`src/rtl/proc_ctrl_fsm.sv`:
```
// proc_ctrl_fsm
// Control sequencer for the parametrised processor datapath. Fetches an
// instruction (T0), decodes it from the IR contents (T1), and walks the
// datapath through operand load, ALU or memory phases. LD/ST talk to memory
// through a req/ack handshake that gives up after MEM_TIMEOUT cycles.
// All datapath controls are decoded combinationally from state + IR.

module proc_ctrl_fsm #(
  parameter int  DATA_W      = 16,
  parameter int  NUM_REGS    = 8,
  parameter int  MEM_TIMEOUT = 15,
  localparam int RI          = $clog2(NUM_REGS),
  localparam int SEL_W       = $clog2(NUM_REGS + 3)
) (
  input  logic                clk,
  input  logic                reset_n,
  input  logic                run,
  input  logic [DATA_W-1:0]   ir_out,
  input  logic                mem_ack,
  output logic [SEL_W-1:0]    sel,
  output logic [NUM_REGS-1:0] rx_in,
  output logic                ir_in,
  output logic                a_in,
  output logic                g_in,
  output logic                addr_in,
  output logic                dout_in,
  output logic [1:0]          alu_op,
  output logic                imm_hi,
  output logic                mem_req,
  output logic                mem_wr,
  output logic                done,
  output logic                err,
  output logic                halted
);

  // Wide enough to hold 0..MEM_TIMEOUT-1 for any MEM_TIMEOUT >= 1.
  localparam int CNT_W = $clog2(MEM_TIMEOUT + 1);
  localparam logic [CNT_W-1:0] CNT_LAST = CNT_W'(MEM_TIMEOUT - 1);

  // Bus mux codes for the non-register sources.
  localparam logic [SEL_W-1:0] SEL_IMM = SEL_W'(NUM_REGS);
  localparam logic [SEL_W-1:0] SEL_G   = SEL_W'(NUM_REGS + 1);
  localparam logic [SEL_W-1:0] SEL_DIN = SEL_W'(NUM_REGS + 2);

  typedef enum logic [2:0] {
    S_IDLE = 3'd0,
    S_T0   = 3'd1,
    S_T1   = 3'd2,
    S_T2   = 3'd3,
    S_T3   = 3'd4,
    S_MEM  = 3'd5,
    S_HALT = 3'd6
  } state_t;

  typedef enum logic [2:0] {
    OP_MV   = 3'b000,
    OP_MVT  = 3'b001,
    OP_ADD  = 3'b010,
    OP_SUB  = 3'b011,
    OP_LD   = 3'b100,
    OP_ST   = 3'b101,
    OP_AND  = 3'b110,
    OP_HALT = 3'b111
  } op_t;

  state_t           state_q, state_d;
  logic [CNT_W-1:0] cnt_q, cnt_d;

  // ------------------------------------------------------------------
  // Instruction field decode
  // ------------------------------------------------------------------
  op_t              op;
  logic             imm;
  logic [RI-1:0]    rx_idx;
  logic [RI-1:0]    ry_idx;
  logic [SEL_W-1:0] rx_sel;
  logic [SEL_W-1:0] src_sel;
  logic [NUM_REGS-1:0] rx_onehot;
  logic [1:0]       alu_code;

  assign op      = op_t'(ir_out[DATA_W-1 -: 3]);
  assign imm     = ir_out[DATA_W-4];
  assign rx_idx  = ir_out[DATA_W-5 -: RI];
  assign ry_idx  = ir_out[RI-1:0];
  assign rx_sel  = SEL_W'(rx_idx);
  assign src_sel = imm ? SEL_IMM : SEL_W'(ry_idx);

  // The bits between RX and RY carry no control information (the
  // datapath takes the immediate from them directly).
  if (DATA_W > 4 + 2 * RI) begin : g_pad
    logic unused_pad;
    assign unused_pad = ^ir_out[DATA_W-5-RI:RI];
  end

  // One-hot write enable for RX; an RX code beyond NUM_REGS-1 (only
  // possible with a non power-of-two register count) selects nothing.
  for (genvar gi = 0; gi < NUM_REGS; gi++) begin : g_rx_dec
    assign rx_onehot[gi] = (rx_idx == RI'(gi));
  end

  // ALU function for the three arithmetic/logic opcodes; 11 is never used.
  always_comb begin
    alu_code = 2'b00;
    case (op)
      OP_SUB:  alu_code = 2'b01;
      OP_AND:  alu_code = 2'b10;
      default: alu_code = 2'b00;
    endcase
  end

  // ------------------------------------------------------------------
  // State and timeout counter registers
  // ------------------------------------------------------------------

  // State register; reset may land at any time, including mid-handshake.
  always_ff @(posedge clk or negedge reset_n) begin
    if (!reset_n) begin
      state_q <= S_IDLE;
      cnt_q   <= '0;
    end else begin
      state_q <= state_d;
      cnt_q   <= cnt_d;
    end
  end

  // Next-state and datapath control decode from state + IR.
  always_comb begin
    state_d = state_q;
    cnt_d   = cnt_q;
    sel     = '0;
    rx_in   = '0;
    ir_in   = 1'b0;
    a_in    = 1'b0;
    g_in    = 1'b0;
    addr_in = 1'b0;
    dout_in = 1'b0;
    alu_op  = 2'b00;
    imm_hi  = 1'b0;
    mem_req = 1'b0;
    mem_wr  = 1'b0;
    done    = 1'b0;
    err     = 1'b0;
    halted  = 1'b0;

    case (state_q)
      S_IDLE: begin
        if (run) state_d = S_T0;
      end

      S_T0: begin
        // Latch the instruction; IR is only trusted from T1 on.
        ir_in   = 1'b1;
        state_d = S_T1;
      end

      S_T1: begin
        case (op)
          OP_MV: begin
            sel     = src_sel;
            rx_in   = rx_onehot;
            done    = 1'b1;
            state_d = S_IDLE;
          end
          OP_MVT: begin
            sel     = SEL_IMM;
            imm_hi  = 1'b1;
            rx_in   = rx_onehot;
            done    = 1'b1;
            state_d = S_IDLE;
          end
          OP_ADD, OP_SUB, OP_AND: begin
            sel     = rx_sel;
            a_in    = 1'b1;
            state_d = S_T2;
          end
          OP_LD, OP_ST: begin
            sel     = src_sel;
            addr_in = 1'b1;
            state_d = S_T2;
          end
          OP_HALT: begin
            done    = 1'b1;
            state_d = S_HALT;
          end
          default: state_d = S_IDLE;
        endcase
      end

      S_T2: begin
        case (op)
          OP_ADD, OP_SUB, OP_AND: begin
            sel     = src_sel;
            g_in    = 1'b1;
            alu_op  = alu_code;
            state_d = S_T3;
          end
          OP_LD: begin
            cnt_d   = '0;
            state_d = S_MEM;
          end
          OP_ST: begin
            sel     = rx_sel;
            dout_in = 1'b1;
            cnt_d   = '0;
            state_d = S_MEM;
          end
          default: state_d = S_IDLE;
        endcase
      end

      S_MEM: begin
        mem_req = 1'b1;
        mem_wr  = (op == OP_ST);
        if (mem_ack) begin
          // An ack in the last permitted cycle still wins over the abort.
          state_d = S_T3;
        end else if (cnt_q == CNT_LAST) begin
          done    = 1'b1;
          err     = 1'b1;
          state_d = S_IDLE;
        end else begin
          cnt_d = cnt_q + CNT_W'(1);
        end
      end

      S_T3: begin
        case (op)
          OP_ADD, OP_SUB, OP_AND: begin
            sel   = SEL_G;
            rx_in = rx_onehot;
          end
          OP_LD: begin
            sel   = SEL_DIN;
            rx_in = rx_onehot;
          end
          default: ;
        endcase
        done    = 1'b1;
        state_d = S_IDLE;
      end

      S_HALT: begin
        halted = 1'b1;
        if (!run) state_d = S_IDLE;
      end

      default: state_d = S_IDLE;
    endcase
  end

endmodule

```
`config.mk`:
```
export PLATFORM = ihp-sg13g2
export DESIGN_NAME = proc_ctrl_fsm
export DESIGN_NICKNAME = d
export VERILOG_FILES = /design/src/rtl/proc_ctrl_fsm.sv
export SDC_FILE = /design/constraint.sdc
export NUM_CORES = 1
export LEC_CHECK = 0
export ABC_AREA = 1
export BUFFER_PORTS_ARGS = -buffer_cell sg13g2_buf_2
export CAP_MARGIN = 20
export CELL_PAD_IN_SITES_DETAIL_PLACEMENT = 0
export CELL_PAD_IN_SITES_GLOBAL_PLACEMENT = 1
export CORE_MARGIN = 25
export CORE_UTILIZATION = 33
export DETAILED_ROUTE_END_ITERATION = 6
export PLACE_DENSITY = 0.91
export SETUP_SLACK_MARGIN = 0.15
export SLEW_MARGIN = 20
export SYNTH_ARGS = -nofsm -noshare
export SYNTH_HDL_FRONTEND = slang
export SYNTH_SLANG_ARGS = --single-unit
```
`constraint.sdc`:
```
create_clock -name clk -period 1.19 [get_ports clk]
set_clock_uncertainty 0.1 [all_clocks]
set_input_delay 0.238 -clock clk [delete_from_list [all_inputs] [get_ports clk]]
set_output_delay 0.238 -clock clk [all_outputs]
set_load 0.01 [all_outputs]
```
After elaboration in Yosys (flattened, before gate mapping):

Cells that the tools add are included.

* order comparisons: 0
* add/sub/neg operators: 1
* multipliers: 0
* bitwise logic cells: 0
* reduce and logical (&&, ||, !) cells: 13
* muxes and demuxes: 40
* divide/modulo/power cells: 0
* shift-type cells: 0
* equality and inequality tests: 27

Operators with widths (number)
* $eq A3 B3 Y1 const B: 11
* $pmux W4 S2: 3
* $pmux W4 S3: 2
* $eq A3 B2 Y1 const B: 6
* $pmux W3 S6: 1
* $mux W1: 17
* $mux W4: 4
* $mux W8: 2
* $pmux W8 S2: 1
* $mux W3: 4
* $ne A2 B2 Y1 const B: 5
* $eq A3 B1 Y1 const B: 3
* $logic_not A3 Y1: 3
* $pmux W3 S3: 1
* $reduce_or A3 Y1: 3
* $pmux W3 S2: 1
* $reduce_or A5 Y1: 1
* $add A4 B1 Y4 const B: 1
* $eq A4 B4 Y1 const B: 1
* $mux W2: 2
* $pmux W2 S2: 1
* $reduce_and A4 Y1: 1
* $reduce_or A2 Y1: 2
* $reduce_or A4 Y1: 1
* other kinds (4): 4

* word-level logic and storage cells: 83
* latch bits: 0
* register bits: 7
* input port bits: 20
* memories: 0
* bits in read-only memories: 0
* output and inout port bits: 25
* memory bits (writable): 0

Depth between registers and ports, before layout:

Gate-level depths: netlist (run 1).

* depth in word-level cells: 4
* mapped depth: 8
* mapped depth without buffers: 8

Worst setup path before layout (run 1):

OpenSTA, ideal clock, no wires.

* path type: register to output
* from: register state_q[1]
* to: output port rx_in[0]
* path buffers: 1
* path slack: 66 ps
* arrival time: 786 ps
* cell stages (with the launch flop): 8
* cells stage by stage: dfrbpq_1 buf_16 inv_8 nor3_2 nand2_2 nand3_1 nand2b_2 nor2_1

* longest elaborated chain between the ends: 2
* elaborated cells between the ends (all ways): 3

Ends and longest elaborated chain
* from (decl): line 66 `state_t state_q, state_d;`
* from (signal assigned): line 121 `state_q <= state_d;`
* $eq A3 B3 Y1 / $eq A3 B2 Y1 (equally long branches): line 145 `case (state_q)`
* $pmux W8 S2 (*): line 145
* to (decl): line 21 `output logic [NUM_REGS-1:0] rx_in,`

Every way passes the cells marked *; elsewhere a longest branch is shown, timed or not.

Final worst setup path (run 1):

* from: register state_q[1]
* to: output port done

* longest elaborated chain between the ends: 2
* elaborated cells between the ends (all ways): 4

Ends and longest elaborated chain
* $eq A3 B3 Y1 / $eq A3 B2 Y1 (equally long branches): line 145
* $pmux W1 S3 (*): line 145
* to (decl): line 31 `output logic done,`

Marked as above.

==> results of run 1 <==
[per-layer routing]
metal | part of all wire (%) | vias up | routed length, um | track usage, %
Metal3 | 39 | 33 | 1751 | 6.268
Metal5 | 0 | - | 0 | 0
Metal1 | - | 622 | - | -
Metal2 | 58 | 488 | 2584 | 11.20
Metal4 | 3.5 | 0 | 155 | 0.2030
[worst max path at each step]
stage	from	end	slack [ns]	cells past startpoint
2_1_floorplan	state_q[1]	rx_in[0]	0.08	7
3_3_place_gp	ir_out[15]	rx_in[5]	-0.06	8
3_5_place_dp	ir_out[15]	rx_in[2]	-0.1	8
4_1_cts	state_q[2]	rx_in[2]	-0.14	7
5_1_grt	state_q[2]	rx_in[2]	-0.26	7
6_report	state_q[1]	done	-0.19	7
[per-stage QoR]
stage	setup slack [ns]	hold WS (ns)	util, %
3_5_place_dp	-0.09967	0.2221	46.33
3_3_place_gp	-0.05651	0.2092	46.33
5_1_grt	-0.2581	0.2134	55.03
4_1_cts	-0.1404	0.2126	50.90
2_1_floorplan	0.08405	0.1949	-
6_report	-0.1850	0.2112	55.03
[worst max-delay path, cell delays in order (launching register included)]
cell and delay, ns:
dfrbpq_2 0.23, nor3_2 0.18, buf_1 0.12, buf_1 0.08, buf_1 0.07, buf_1 0.06, nand3b_1 0.06, buf_2 0.09
[cell usage after synthesis]
cell,number,area (sq um)
nor4_1,2,21.77
nor3_1,5,45.36
nand3_1,15,136.1
nand2_1,36,261.3
dfrbpq_1,7,342.9
o21ai_1,1,9.072
nand2_2,5,54.43
nor2b_1,5,45.36
nor2_1,24,174.2
nand2b_1,2,18.14
inv_1,19,103.4
inv_8,1,18.14
nand2b_2,1,14.52
nand4_1,1,10.89
a21oi_2,1,14.52
nand3b_1,3,38.10
a21oi_1,5,45.36
nor2_2,2,21.77
inv_2,3,21.77
buf_16,1,45.36
nor3_2,2,32.66
[area by class of cell]
class	count	area share [%]
Clock inverter	1	0.2324
Sequential cell	7	14.87
Timing Repair Buffer	83	31.68
Inverter	23	6.429
Multi-Input combinational cell	110	45.62
Clock buffer	3	1.162
[state kept, by name (all words and copies together), names as in the netlist]
signal,cells
cnt_q,4
state_q,3
[cells by family (layout without fill, tap and decap cells)]
logic type             count (synthesis)  count (layout)
and+or+nand+nor                      103             103
AOI/OAI and AO/OA                      7               7
buffers and inverters                 24             110
DFF                                    7               7
[repair_timing]
| item | CTS | global route |
|---|---|---|
| pin swaps | 8 | 11 |
| gates cloned | 0 | 0 |
| setup buffers | 10 | 10 |
| resized for setup | 24 | 19 |
| endpoints found under the setup margin | 30 | 31 |
[power groups by stage]
| stage | registers [W] | logic [W] | clock network, W |
|---|---|---|---|
| detailed placement | 0.000498 | 0.000577 | 0 |
| floorplan | 0.000482 | 0.000401 | 0 |
| CTS | 0.000503 | 0.000673 | 0.000108 |
| global placement | 0.000494 | 0.000564 | 0 |
| finish | 0.000498 | 0.000812 | 0.000104 |
| global route | 0.000504 | 0.000888 | 0.000120 |
==> impl_metrics.py, run 1 <==
metrics = {
    "power": {
        "power_density_mw_per_mm2": 603.7,
        "internal_power_w": 0.0008567,
        "p_clk_share_pct": 7.4,
        "power_frac_seq_pct": 35.2,
        "ir_drop_v": 0.006679,
        "leakagePower_nw": 129.6,
        "power_frac_comb_pct": 57.4,
        "p_sw_share_pct": 39.41,
        "p_switching_w": 0.0005573,
        "finalPower_w": 0.001414,
    },
    "sta": {
        "post-route-min-period_ns": 1.375,
        "finalSetupViolCount": 26,
        "worst-slew-pin-transition_ns": 0.2255,
        "drv_slew": 0,
        "fin_setup_tns_ns": -2.840,
        "setup_ws_ns": -0.1850,
        "drv_fanout": 0,
        "hold_viol_final": 0,
        "slew_headroom_pct": 91.01,
        "rsz0062_at_grt": "true",
        "fmax_mhz": 727.3,
        "period_share_pct": 115.5,
    },
    "grt": {
        "track_usage_pct": 4.265,
        "grt_max_degree": 8,
        "grt_pass1_vias": 1079,
        "grt_pass1_wl_um": 6624,
        "grt_remaining_overflow": 0,
        "antenna_found_initial": 0,
    },
    "yosys": {
        "synth_xor_area_share_pct": 0,
        "ys_ff_latch": 7,
        "synth.distinct_cells": 21,
        "synth_area_sq_mm": 0.001475,
        "ys_seq_area_share_pct": 23.25,
        "ys_warn_count": 1,
        "synthSimpleGateAreaFrac_pct": 59.29,
        "synth_mux_area_share_pct": 0,
        "synth_compound_area_share_pct": 4.674,
        "syn_area_per_cell_sq_um": 10.46,
        "syn_inst": 141,
        "synth_comb_area_leader": "simple AND/OR/NAND/NOR gates",
        "syn_nets": 161,
    },
    "floorplanning": {
        "core_region_area_sq_mm": 0.004257,
        "io-pin-count": 45,
        "start_util_pct": 34.65,
        "fp.dieH_um": 116.9,
        "core.rowCount": 17,
        "dieArea_sq_mm": 0.01366,
        "num_tap_cells": 0,
        "die_w_um": 116.9,
    },
    "critical_path": {
        "r2r_cells": 10,
        "critPathRequiredTime_ns": 0.85,
        "critical_path.endpoint_type": "output pin",
        "critPathLaunchType": "register",
        "reg2reg_to": "cnt_q[3]",
        "crit_fanout": 4,
        "rr_startpoint": "state_q[1]",
        "rrSetupSlack_ns": -0.03,
        "cp.arrival_ns": 1.04,
        "criticalPathCategory": "reg -> out",
    },
    "clock_network": {
        "clock_latency_ns": 0.15,
        "clkTransAtPathRegs_ns": 0.04,
        "cts_sinks": 7,
        "holdBufCountCts": 0,
        "htreeDepth": 1,
        "clock_path_buffers": 2,
        "cts_tree": "done",
        "cts-root-buf": "buf_2",
        "cts_buffers": 3,
    },
    "layout": {
        "layout-drive-gt1-share_pct": 43.61,
        "antenna_cells": 0,
        "fin_cells": 227,
        "layout_common_cells": "buf_2 (45), buf_1 (36), nand2_1 (22), nand2_2 (19), inv_1 (18)",
        "register_area_sq_um": 348.4,
        "layout.nets": 248,
        "multi_input_area_sq_mm": 0.001069,
        "fillerInstances": 272,
        "area_growth_pct": 58.79,
        "finalInstanceArea_sq_mm": 0.002342,
        "final_common_cell": "buf_2",
    },
    "place": {
        "dp.cells": 203,
        "finalWeightedCongestion": 0.5391,
        "port_buffers": 38,
        "hpwl_um": 3496,
        "placed_cell_area_sq_mm": 0.001972,
    },
    "detailed_routing": {
        "routed_wirelength_um": 4492,
        "drt_iter0_drc": 108,
        "firstDrtPassIters": 4,
        "vias": 1143,
        "routedWlPerCell_um": 19.79,
        "vias_per_cell": 5.035,
        "antenna_left": 0,
        "drc": 0,
    },
    "run_status": {
        "status": "complete, but fails checks",
        "violations": "negative setup slack",
    },
    "job": {
        "cap_violations": 0,
    },
    "min_path": {
        "hold_start": "run",
        "hold_path.class": "in -> reg",
        "hold_end": "state_q[1]",
        "whs_path_depth": 3,
    },
}
Power figures use the tool's default switching activity.
==> run 2: changes to the inputs <==
==> constraint.sdc (replaced) <==
create_clock -name clk -period 1.19 [get_ports clk]
set_clock_uncertainty 0.1 [all_clocks]
set_input_delay 0.119 -clock clk [delete_from_list [all_inputs] [get_ports clk]]
set_output_delay 0.119 -clock clk [all_outputs]
set_load 0.01 [all_outputs]
==> impl_metrics.py, run 2 (synthesis results as in run 1) <==
metrics = {
    "layout": {
        "largest_registers": "cnt_q (4), state_q (3)",
        "register_area_sq_um": 348.4,
        "layout_common_cells": "buf_2 (46), buf_1 (28), nand2_1 (22), nand2_2 (19), inv_1 (17)",
        "area_growth_pct": 61.25,
        "top_register": "cnt_q",
        "fillerInstances": 263,
        "largest_reg_flops": 4,
        "layout-drive-gt1-share_pct": 47.75,
        "finalInstanceArea_sq_mm": 0.002379,
        "antenna_cells": 0,
        "final_common_cell": "buf_2",
        "layout.nets": 243,
        "multi_input_area_sq_mm": 0.001090,
    },
    "critical_path": {
        "crit_fanout": 4,
        "cp.arrival_ns": 1.05,
        "critical_path.endpoint_type": "output pin",
        "critPathRequiredTime_ns": 0.97,
        "critPathLaunchType": "register",
        "criticalPathCategory": "reg -> out",
    },
    "clock_network": {
        "cts_tree": "done",
        "htreeDepth": 1,
        "cts-root-buf": "buf_2",
        "clkTransAtPathRegs_ns": 0.04,
        "cts_buffers": 3,
        "holdBufCountCts": 0,
        "clock_latency_ns": 0.15,
        "cts_sinks": 7,
        "clock_path_buffers": 2,
    },
    "run_status": {
        "violations": "negative setup slack",
        "status": "complete, but fails checks",
    },
    "floorplanning": {
        "io-pin-count": 45,
        "num_tap_cells": 0,
        "core_region_area_sq_mm": 0.004257,
        "dieArea_sq_mm": 0.01366,
        "die_w_um": 116.9,
        "start_util_pct": 34.65,
        "core.rowCount": 17,
        "fp.dieH_um": 116.9,
    },
    "place": {
        "hpwl_um": 3269,
        "placed_cell_area_sq_mm": 0.001827,
        "port_buffers": 38,
        "finalWeightedCongestion": 0.5138,
    },
    "detailed_routing": {
        "firstDrtPassIters": 4,
        "route.metal3.wl_um": 1676,
        "drt_iter0_drc": 64,
        "antenna_left": 0,
        "wl_metal2_um": 2852,
        "vias": 1121,
        "wl_metal4_um": 98,
        "vias_per_cell": 5.050,
        "drc": 0,
        "routed_wirelength_um": 4628,
        "routedWlPerCell_um": 20.85,
    },
    "sta": {
        "rsz0062_at_grt": "true",
        "period_share_pct": 106.3,
        "post-route-min-period_ns": 1.265,
        "hold_viol_final": 0,
        "slew_headroom_pct": 92.57,
        "drv_fanout": 0,
        "fmax_mhz": 790.8,
        "drv_slew": 0,
        "setup_ws_ns": -0.07458,
        "finalSetupViolCount": 21,
        "worst-slew-pin-transition_ns": 0.1864,
    },
    "grt": {
        "antenna_found_initial": 0,
        "grt_remaining_overflow": 0,
        "grt_max_degree": 8,
        "track_usage_pct": 4.457,
        "grt_pass1_wl_um": 6710,
        "grt_pass1_vias": 1072,
    },
    "power": {
        "finalPower_w": 0.001514,
        "power_density_mw_per_mm2": 636.5,
        "leakagePower_nw": 132.4,
        "ir_drop_v": 0.008635,
    },
    "min_path": {
        "hold_path.class": "in -> async",
    },
    "job": {
        "cap_violations": 0,
    },
}
==> run 2: cell count changes in the layout (fill, tap and decap cells not counted), sizes merged <==
cell and delta:
buf -5
==> run 2: per-stage QoR <==
step / cells / setup TNS [ns] / util [%] / hold slack [ns] / setup slack (ns)
detailed placement: 183 / 0 / 42.92 / 0.2294 / 0.06425
global route: 222 / -2.639 / 55.88 / 0.07942 / -0.1667
global placement: 183 / 0 / 42.92 / 0.2223 / 0.09352
finish: 222 / -0.8510 / 55.88 / 0.09489 / -0.07458
CTS: 217 / -0.4677 / 51.83 / 0.09555 / -0.04869
floorplan: 141 / 0 / - / 0.1160 / 0.1854
==> run 2: path summary, 6_finish.rpt <==
check / startpoint / to / slack, ns / cells past startpoint
max reg2reg: state_q[1] / cnt_q[1] / -0.02 / 11
max: state_q[2] / sel[2] / -0.07 / 8
min reg2reg: cnt_q[3] / cnt_q[3] / 0.25 / 2
min in group clk: ir_out[14] / state_q[2] / 0.12 / 3
min: reset_n / state_q[1] / 0.09 / 1
max in group asynchronous: reset_n / cnt_q[1] / 0.87 / 1
==> run 2: repair_timing <==
action                     CTS  global route
setup endpoints to repair   25            30
gates resized for setup     29            25
pin swaps                   21            12
setup buffers               30             5
hold endpoints to repair     0             0
==> run 2: area by class of cell <==
| cell class | count | share of cell area, % |
|---|---|---|
| clock inverter | 1 | 0.2288 |
| multi-input combinational | 110 | 45.84 |
| clock buffer | 3 | 1.144 |
| timing repair buffer | 78 | 31.88 |
| sequential | 7 | 14.65 |
| inverter | 23 | 6.255 |
==> run 2: metal layers <==
layer / share of wire (%) / vias up / global-route usage (%)
Metal1: - / 606 / -
Metal2: 62 / 497 / 13.30
Metal3: 36 / 18 / 5.439
Metal4: 2.1 / 0 / 0.06768
Metal5: 0 / - / 0
==> run 2: where the power goes <==
part           switching, W  total [W]  internal, W
sequential        0.0000631   0.000491     0.000428
combinational      0.000463   0.000920     0.000457
clock             0.0000508   0.000103    0.0000521
total              0.000576    0.00151     0.000937
==> run 2: worst max-delay path, cell delays in order (launching register included) <==
cell and delay [ns]:
dfrbpq_2 0.20, buf_8 0.08, nor3_2 0.15, buf_1 0.13, nand2_2 0.06, nand2_2 0.05, nand3b_1 0.09, nand2_1 0.04
buf_2 0.08
